==> src/rtl/adder_pipe_if.sv <==
// ----------------------------------------------------------------------------
// adder_pipe_if
// Handshake and data bundle for the pipelined adder/subtractor.
//   W          : operand/result width (SLICE_W * NUM_SLICES of the adder)
//   in_valid   : producer has an operation on a/b/cin/sub
//   in_ready   : adder accepts an operation this cycle
//   a, b       : operands (unsigned or two's complement)
//   cin        : carry-in (add) or borrow-in (subtract)
//   sub        : 0 = add, 1 = subtract
//   out_valid  : result present on s/cout/ovf
//   out_ready  : consumer takes the result this cycle
//   s          : result, cout : MSB carry (1 = no borrow on subtract)
//   ovf        : signed overflow
// master = producer/consumer side, slave = the adder.
// ----------------------------------------------------------------------------
interface adder_pipe_if #(
    parameter int W = 24
);
    logic         in_valid;
    logic         in_ready;
    logic [W-1:0] a;
    logic [W-1:0] b;
    logic         cin;
    logic         sub;
    logic         out_valid;
    logic         out_ready;
    logic [W-1:0] s;
    logic         cout;
    logic         ovf;

    modport master (
        output in_valid, a, b, cin, sub, out_ready,
        input  in_ready, out_valid, s, cout, ovf
    );

    modport slave (
        input  in_valid, a, b, cin, sub, out_ready,
        output in_ready, out_valid, s, cout, ovf
    );
endinterface

==> src/rtl/adder_pipe.sv <==
// ----------------------------------------------------------------------------
// adder_pipe
// Pipelined ripple-slice adder/subtractor. NUM_SLICES stages of SLICE_W bits;
// stage k adds slice k of the operands plus the carry registered by stage k-1,
// so the critical path is a single SLICE_W-bit ripple.
// Ports:
//   clk : clock, rising edge
//   rst : asynchronous active-high reset, clears every pipeline register
//   bus : adder_pipe_if slave (valid/ready in, valid/ready out, a/b/cin/sub,
//         s/cout/ovf). The whole pipe advances when !out_valid || out_ready.
// ----------------------------------------------------------------------------
module adder_pipe #(
    parameter int SLICE_W    = 8,
    parameter int NUM_SLICES = 3
) (
    input  logic         clk,
    input  logic         rst,
    adder_pipe_if.slave  bus
);
    localparam int W = SLICE_W * NUM_SLICES;

    // One pipeline stage. 'word' is a rotating register: its low slice is the
    // next A slice to consume, and each stage pushes its sum slice in at the
    // top while shifting the rest down. After the last stage it holds exactly
    // the W-bit result in order. 'bop' carries the remaining B' slices,
    // shifted down the same way. 'ovf' is evaluated at every stage from that
    // stage's slice MSBs; only the last stage's value (true MSB) is used.
    typedef struct packed {
        logic         v;
        logic         c;
        logic         ovf;
        logic [W-1:0] word;
        logic [W-1:0] bop;
    } stage_t;

    stage_t             src  [NUM_SLICES];  // stage inputs
    stage_t             st_d [NUM_SLICES];
    stage_t             st_q [NUM_SLICES];
    logic [SLICE_W:0]   slice_sum [NUM_SLICES];
    logic               en;

    // Global advance: the output register frees up when empty or consumed.
    assign en           = !st_q[NUM_SLICES-1].v || bus.out_ready;
    assign bus.in_ready = en;

    always_comb begin
        // Stage 0 sees the raw operation; subtract is a + ~b + ~cin.
        src[0].v    = bus.in_valid;
        src[0].c    = bus.cin ^ bus.sub;
        src[0].ovf  = 1'b0;
        src[0].word = bus.a;
        src[0].bop  = bus.sub ? ~bus.b : bus.b;
        for (int k = 1; k < NUM_SLICES; k++) begin
            src[k] = st_q[k-1];
        end
    end

    always_comb begin
        for (int k = 0; k < NUM_SLICES; k++) begin
            slice_sum[k] = {1'b0, src[k].word[SLICE_W-1:0]}
                         + {1'b0, src[k].bop[SLICE_W-1:0]}
                         + {{SLICE_W{1'b0}}, src[k].c};
            // NOTE: hold is the default so every path assigns st_d; no latch.
            st_d[k] = st_q[k];
            if (en) begin
                st_d[k].v    = src[k].v;
                st_d[k].c    = slice_sum[k][SLICE_W];
                st_d[k].ovf  = (src[k].word[SLICE_W-1] == src[k].bop[SLICE_W-1]) &&
                               (slice_sum[k][SLICE_W-1] != src[k].word[SLICE_W-1]);
                st_d[k].word = W'({slice_sum[k][SLICE_W-1:0], src[k].word} >> SLICE_W);
                st_d[k].bop  = src[k].bop >> SLICE_W;
            end
        end
    end

    always_ff @(posedge clk or posedge rst) begin
        if (rst) begin
            // NOTE: data and carry registers are reset along with the valid
            // bits so s/cout/ovf read 0 (never X) right after reset.
            for (int k = 0; k < NUM_SLICES; k++) begin
                st_q[k] <= '0;
            end
        end else begin
            // NOTE: non-blocking so every stage samples its predecessor's old value.
            for (int k = 0; k < NUM_SLICES; k++) begin
                st_q[k] <= st_d[k];
            end
        end
    end

    assign bus.out_valid = st_q[NUM_SLICES-1].v;
    assign bus.s         = st_q[NUM_SLICES-1].word;
    assign bus.cout      = st_q[NUM_SLICES-1].c;
    assign bus.ovf       = st_q[NUM_SLICES-1].ovf;

endmodule

==> src/flat_wrapper.sv <==
// flat-port wrapper written by rule: the top's interface ports become plain ports
module adder_pipe_flat 
#(
    parameter int SLICE_W    = 8,
    parameter int NUM_SLICES = 3
)
  (clk, rst, bus_in_valid, bus_a, bus_b, bus_cin, bus_sub, bus_out_ready, bus_in_ready, bus_out_valid, bus_s, bus_cout, bus_ovf);
  adder_pipe_if #(.W(24)) bus_i ();
  input  logic clk;
  input  logic rst;
  input wire logic [$bits(bus_i.in_valid)-1:0] bus_in_valid;
  input wire logic [$bits(bus_i.a)-1:0] bus_a;
  input wire logic [$bits(bus_i.b)-1:0] bus_b;
  input wire logic [$bits(bus_i.cin)-1:0] bus_cin;
  input wire logic [$bits(bus_i.sub)-1:0] bus_sub;
  input wire logic [$bits(bus_i.out_ready)-1:0] bus_out_ready;
  output wire logic [$bits(bus_i.in_ready)-1:0] bus_in_ready;
  output wire logic [$bits(bus_i.out_valid)-1:0] bus_out_valid;
  output wire logic [$bits(bus_i.s)-1:0] bus_s;
  output wire logic [$bits(bus_i.cout)-1:0] bus_cout;
  output wire logic [$bits(bus_i.ovf)-1:0] bus_ovf;
  assign bus_i.in_valid = bus_in_valid;
  assign bus_i.a = bus_a;
  assign bus_i.b = bus_b;
  assign bus_i.cin = bus_cin;
  assign bus_i.sub = bus_sub;
  assign bus_i.out_ready = bus_out_ready;
  assign bus_in_ready = bus_i.in_ready;
  assign bus_out_valid = bus_i.out_valid;
  assign bus_s = bus_i.s;
  assign bus_cout = bus_i.cout;
  assign bus_ovf = bus_i.ovf;
  adder_pipe #(.SLICE_W(SLICE_W), .NUM_SLICES(NUM_SLICES)) u_core (.clk(clk), .rst(rst), .bus(bus_i));
endmodule
==> config.mk <==
export PLATFORM = asap7
export DESIGN_NAME = adder_pipe_flat
export DESIGN_NICKNAME = d
export VERILOG_FILES = /design/src/rtl/adder_pipe_if.sv /design/src/rtl/adder_pipe.sv /design/src/flat_wrapper.sv
export SDC_FILE = /design/constraint.sdc
export NUM_CORES = 1
export LEC_CHECK = 0
export BUFFER_PORTS_ARGS = -buffer_cell BUFx2_ASAP7_75t_R
export CORE_AREA = 2.5 2.5 22 17.3
export CORNER = BC
export CTS_CLUSTER_DIAMETER = 25
export DETAILED_ROUTE_END_ITERATION = 12
export DIE_AREA = 0 0 24.5 19.8
export REMOVE_ABC_BUFFERS = 1
export SETUP_SLACK_MARGIN = 15.0
export SYNTH_ARGS = -nofsm -noshare
export SYNTH_HDL_FRONTEND = slang
export SYNTH_SLANG_ARGS = --single-unit
==> constraint.sdc <==
# times in ps, capacitances in fF
create_clock -name clk -period 920 [get_ports clk]
set_input_delay 92 -clock clk [delete_from_list [all_inputs] [get_ports clk]]
set_output_delay 92 -clock clk [all_outputs]
set_load 1 [all_outputs]
==> results_dict.tcl <==
set metrics [dict create \
    grt_setup_unrepaired "false" \
    place_area_um2 95.6 \
    total_die_area_um2 485 \
    synth_sequential_area_ratio_pct 46.6 \
    final.min_clock_period_ps 323 \
    maxSlewHeadroom_pct 36.8 \
    tritoncts "built" \
    clk-insertion-delay-late_ps 53 \
    grt_pass1_wl_mm 2.50 \
    overall_via_count_from_detail_route 5110 \
    worstHoldPathCells 1 \
    design.core.area_um2 283 \
    r2r_setup_slack_ps 630 \
    worstPathCellList "NOR2x2 -> INVx3 -> BUFx2" \
    via_count_of_the_first_global_routing_pass 4647 \
    yosys_warnings 1 \
    worst-setup-path-type "flip-flop to output port" \
    netlist_area_um2 83.9 \
    synth_area_leaders "DFFASRHQNx1_ASAP7_75t_R, XOR2x2_ASAP7_75t_R, AO21x1_ASAP7_75t_R" \
    i_o_pin_cnt 82 \
    final_max_slew_viol_count 0 \
    irDropWorstVdd_uv 1280 \
    hold_path_startpoint "u_core.src[92]$_DFFE_PP0P_" \
    critical_path.top_delay_family "buffers and inverters" \
    clkSlewWorstSetupHoldPaths_ps 23 \
    clock_tree.htree_level_count 3 \
    cts-root-to-sink-buffers 2 \
    remaining_drc_errors 0 \
    cts-resized-gates 0 \
    maximum_number_of_pins_on_one_net_before_global_route_repair 94 \
    max_stage_delay_ps 52 \
    grt_overflow_total 0 \
    rows 54 \
    clock-skew-final_ps 4.68 \
    design.final.nets 780 \
    critical_path.slowest_cell "DFFASRHQNx1_ASAP7_75t_R" \
    power.total_mw 0.721 \
    floorplan.initialDensity_pct 29.6 \
    worstPathArrival_ps 231 \
    setup_total_negative_slack_ps 0 \
    post-cts-setup-buffers 0 \
    dieHeight_um 19.8 \
    ctsRootBufferMaster "BUFx4_ASAP7_75t_R" \
    synth_seq_cells 103 \
    diodes 0 \
    start_kind "flip-flop" \
    end_kind "output port" \
    run_status "completed" \
    timing_hold_violations_final 0 \
    die_w_um 24.5 \
    max_slew.worst_pin.slew_ps 202 \
    fmax_ghz 3.10 \
    synthDominantCellAreaShare_pct 46.6 \
    clock_sinks 103 \
    grtUsageTotal_pct 4.08 \
    areaGrowthSynthToFinish_pct 16.2 \
    r2r-end "u_core.bus.ovf$_DFFE_PP0P_" \
    placement.io_buffers 81 \
    routed_wl_mm 1.60 \
    setup_viol 0 \
    fin_area_um2 97.4 \
    worstHoldEndpoint "u_core.src[33]$_DFFE_PP0P_" \
    p_leak_nw 48.9 \
    drive_above_1_share_pct 39.1 \
    ys_types 32 \
    route.detailed.vias_per_inst 6.14 \
    cts_hold_buf 0 \
    highest_fanout_seen_on_the_critical_path 58 \
    power.density_cell_area_nw_per_um2 7400 \
    tritoncts.num_buffers 9 \
    reg2regPathDepth 5 \
    timing.critical_path.buf_inv 2 \
    antenna_violating_nets_post_route 0 \
    r2r-start "u_core.bus.out_valid$_DFFE_PP0P_" \
    mostFrequentLayoutCells "DFFASRHQNx1_ASAP7_75t_R, TIEHIx1_ASAP7_75t_R, BUFx2_ASAP7_75t_R" \
    gpl_congestion 0.517 \
    worst_hold_slack_ps 36.6 \
    synth_instances 551 \
    worstHoldPathType "flip-flop to flip-flop" \
    max_cap_violations 0 \
    cp.required_ps 828 \
    post-dp-hpwl_mm 1.13 \
    drt_iter0_markers 104 \
    firstDrtPassIters 4 \
    post-route-period-util_pct 35.1 \
    wire_per_inst_um 1.92 \
    syn_area_per_cell_um2 0.152 \
    synth_top_area_cell "DFFASRHQNx1_ASAP7_75t_R" \
]
==> per-stage QoR <==
step / std cells / setup WS [ps] / utilization (%)
floorplan: 624 / 128 / -
global placement: 816 / 553 / 33.7
detailed placement: 816 / 550 / 33.7
CTS: 832 / 604 / 34.4
global route: 832 / 589 / 34.4
finish: 832 / 597 / 34.4
==> worst max path at each step <==
stage	endpoint	depth (start not counted)	startpoint
after floorplan	u_core.src[98]$_DFFE_PP0P_	7	bus_out_ready
after global placement	u_core.src[97]$_DFFE_PP0P_	9	bus_sub
after detailed placement	u_core.src[97]$_DFFE_PP0P_	9	bus_sub
after CTS	bus_in_ready	3	u_core.bus.out_valid$_DFFE_PP0P_
after global routing	bus_in_ready	3	u_core.bus.out_valid$_DFFE_PP0P_
final	bus_in_ready	3	u_core.bus.out_valid$_DFFE_PP0P_
==> where the power goes <==
group          switching (mW)  leakage [nW]  total, mW  internal (mW)
clock                  0.0611          1.22     0.0940         0.0329
combinational           0.139          35.4      0.330          0.191
sequential             0.0479          12.3      0.297          0.249
total                   0.248          48.9      0.721          0.473
==> cells by family (layout without fill, tap and decap cells) <==
group                      count (synthesis)  in the layout  synth area share (%)
buffers and inverters                     88            159                  5.76
DFF                                      103            103                  46.6
AOI/OAI and AO/OA                        137            137                  17.2
adders and majority gates                 30             30                  5.30
xor gates and xnor gates                  57             57                  10.9
other                                      1            103                0.0522
and+or+nand+nor                          135            135                  14.2
==> per-layer routing <==
layer / GRT usage [%] / wire length [um] / vias up / share of wire (%)
M5: 1.79 / 97 / 6 / 6.1
M3: 6.77 / 660 / 197 / 41
M2: 9.46 / 687 / 2855 / 43
M1: - / - / 1983 / -
M7: 0 / 0 / - / 0
M4: 2.26 / 148 / 69 / 9.3
M6: 0 / 0 / 0 / 0
==> worst reg2reg max path, stage delays in order (launching register included) <==
cell	delay, ps
DFFASRHQNx1_ASAP7_75t_R	51
NOR2x2_ASAP7_75t_R	15
INVx3_ASAP7_75t_R	30
BUFx6f_ASAP7_75t_R	119
AND4x1_ASAP7_75t_R	49
AO221x1_ASAP7_75t_R	15
==> synthesized netlist by cell type <==
master                   number
BUFx2_ASAP7_75t_R            28
OR3x1_ASAP7_75t_R             4
AND3x1_ASAP7_75t_R            5
OA211x2_ASAP7_75t_R           3
XOR2x2_ASAP7_75t_R           30
MAJx2_ASAP7_75t_R            23
OA22x2_ASAP7_75t_R            1
AND2x2_ASAP7_75t_R           45
OAI22x1_ASAP7_75t_R           1
XNOR2x1_ASAP7_75t_R           1
INVx1_ASAP7_75t_R            58
AO21x1_ASAP7_75t_R           54
AO31x2_ASAP7_75t_R            1
OAI21x1_ASAP7_75t_R           3
NAND2x1_ASAP7_75t_R          36
INVx5_ASAP7_75t_R             1
OA221x2_ASAP7_75t_R           1
AOI21x1_ASAP7_75t_R          24
NOR2x1_ASAP7_75t_R           35
OA21x2_ASAP7_75t_R           41
TIEHIx1_ASAP7_75t_R           1
NOR3x1_ASAP7_75t_R            1
AO221x1_ASAP7_75t_R           7
XNOR2x2_ASAP7_75t_R          26
BUFx6f_ASAP7_75t_R            1
AND4x1_ASAP7_75t_R            1
OR3x2_ASAP7_75t_R             1
OR4x1_ASAP7_75t_R             1
OA31x2_ASAP7_75t_R            1
DFFASRHQNx1_ASAP7_75t_R     103
FAx1_ASAP7_75t_R              7
OR2x2_ASAP7_75t_R             6
==> flip-flops by register name, indices dropped and copies added (netlist names) <==
| signal | cells |
|---|---|
| u_core.bus.cout | 1 |
| u_core.bus.out_valid | 1 |
| u_core.bus.ovf | 1 |
| u_core.bus.s | 24 |
| u_core.src | 76 |
==> cell type report <==
cell class | instances | area, um2
fill | 1330 | 186
timing repair buffer | 84 | 6.23
clock inverter | 6 | 0.729
tap | 108 | 3.15
multi-input combinational | 359 | 40.0
sequential | 103 | 39.0
inverter | 59 | 2.68
clock buffer | 10 | 1.09
tie | 103 | 4.51
Power figures use the tool's default switching activity.
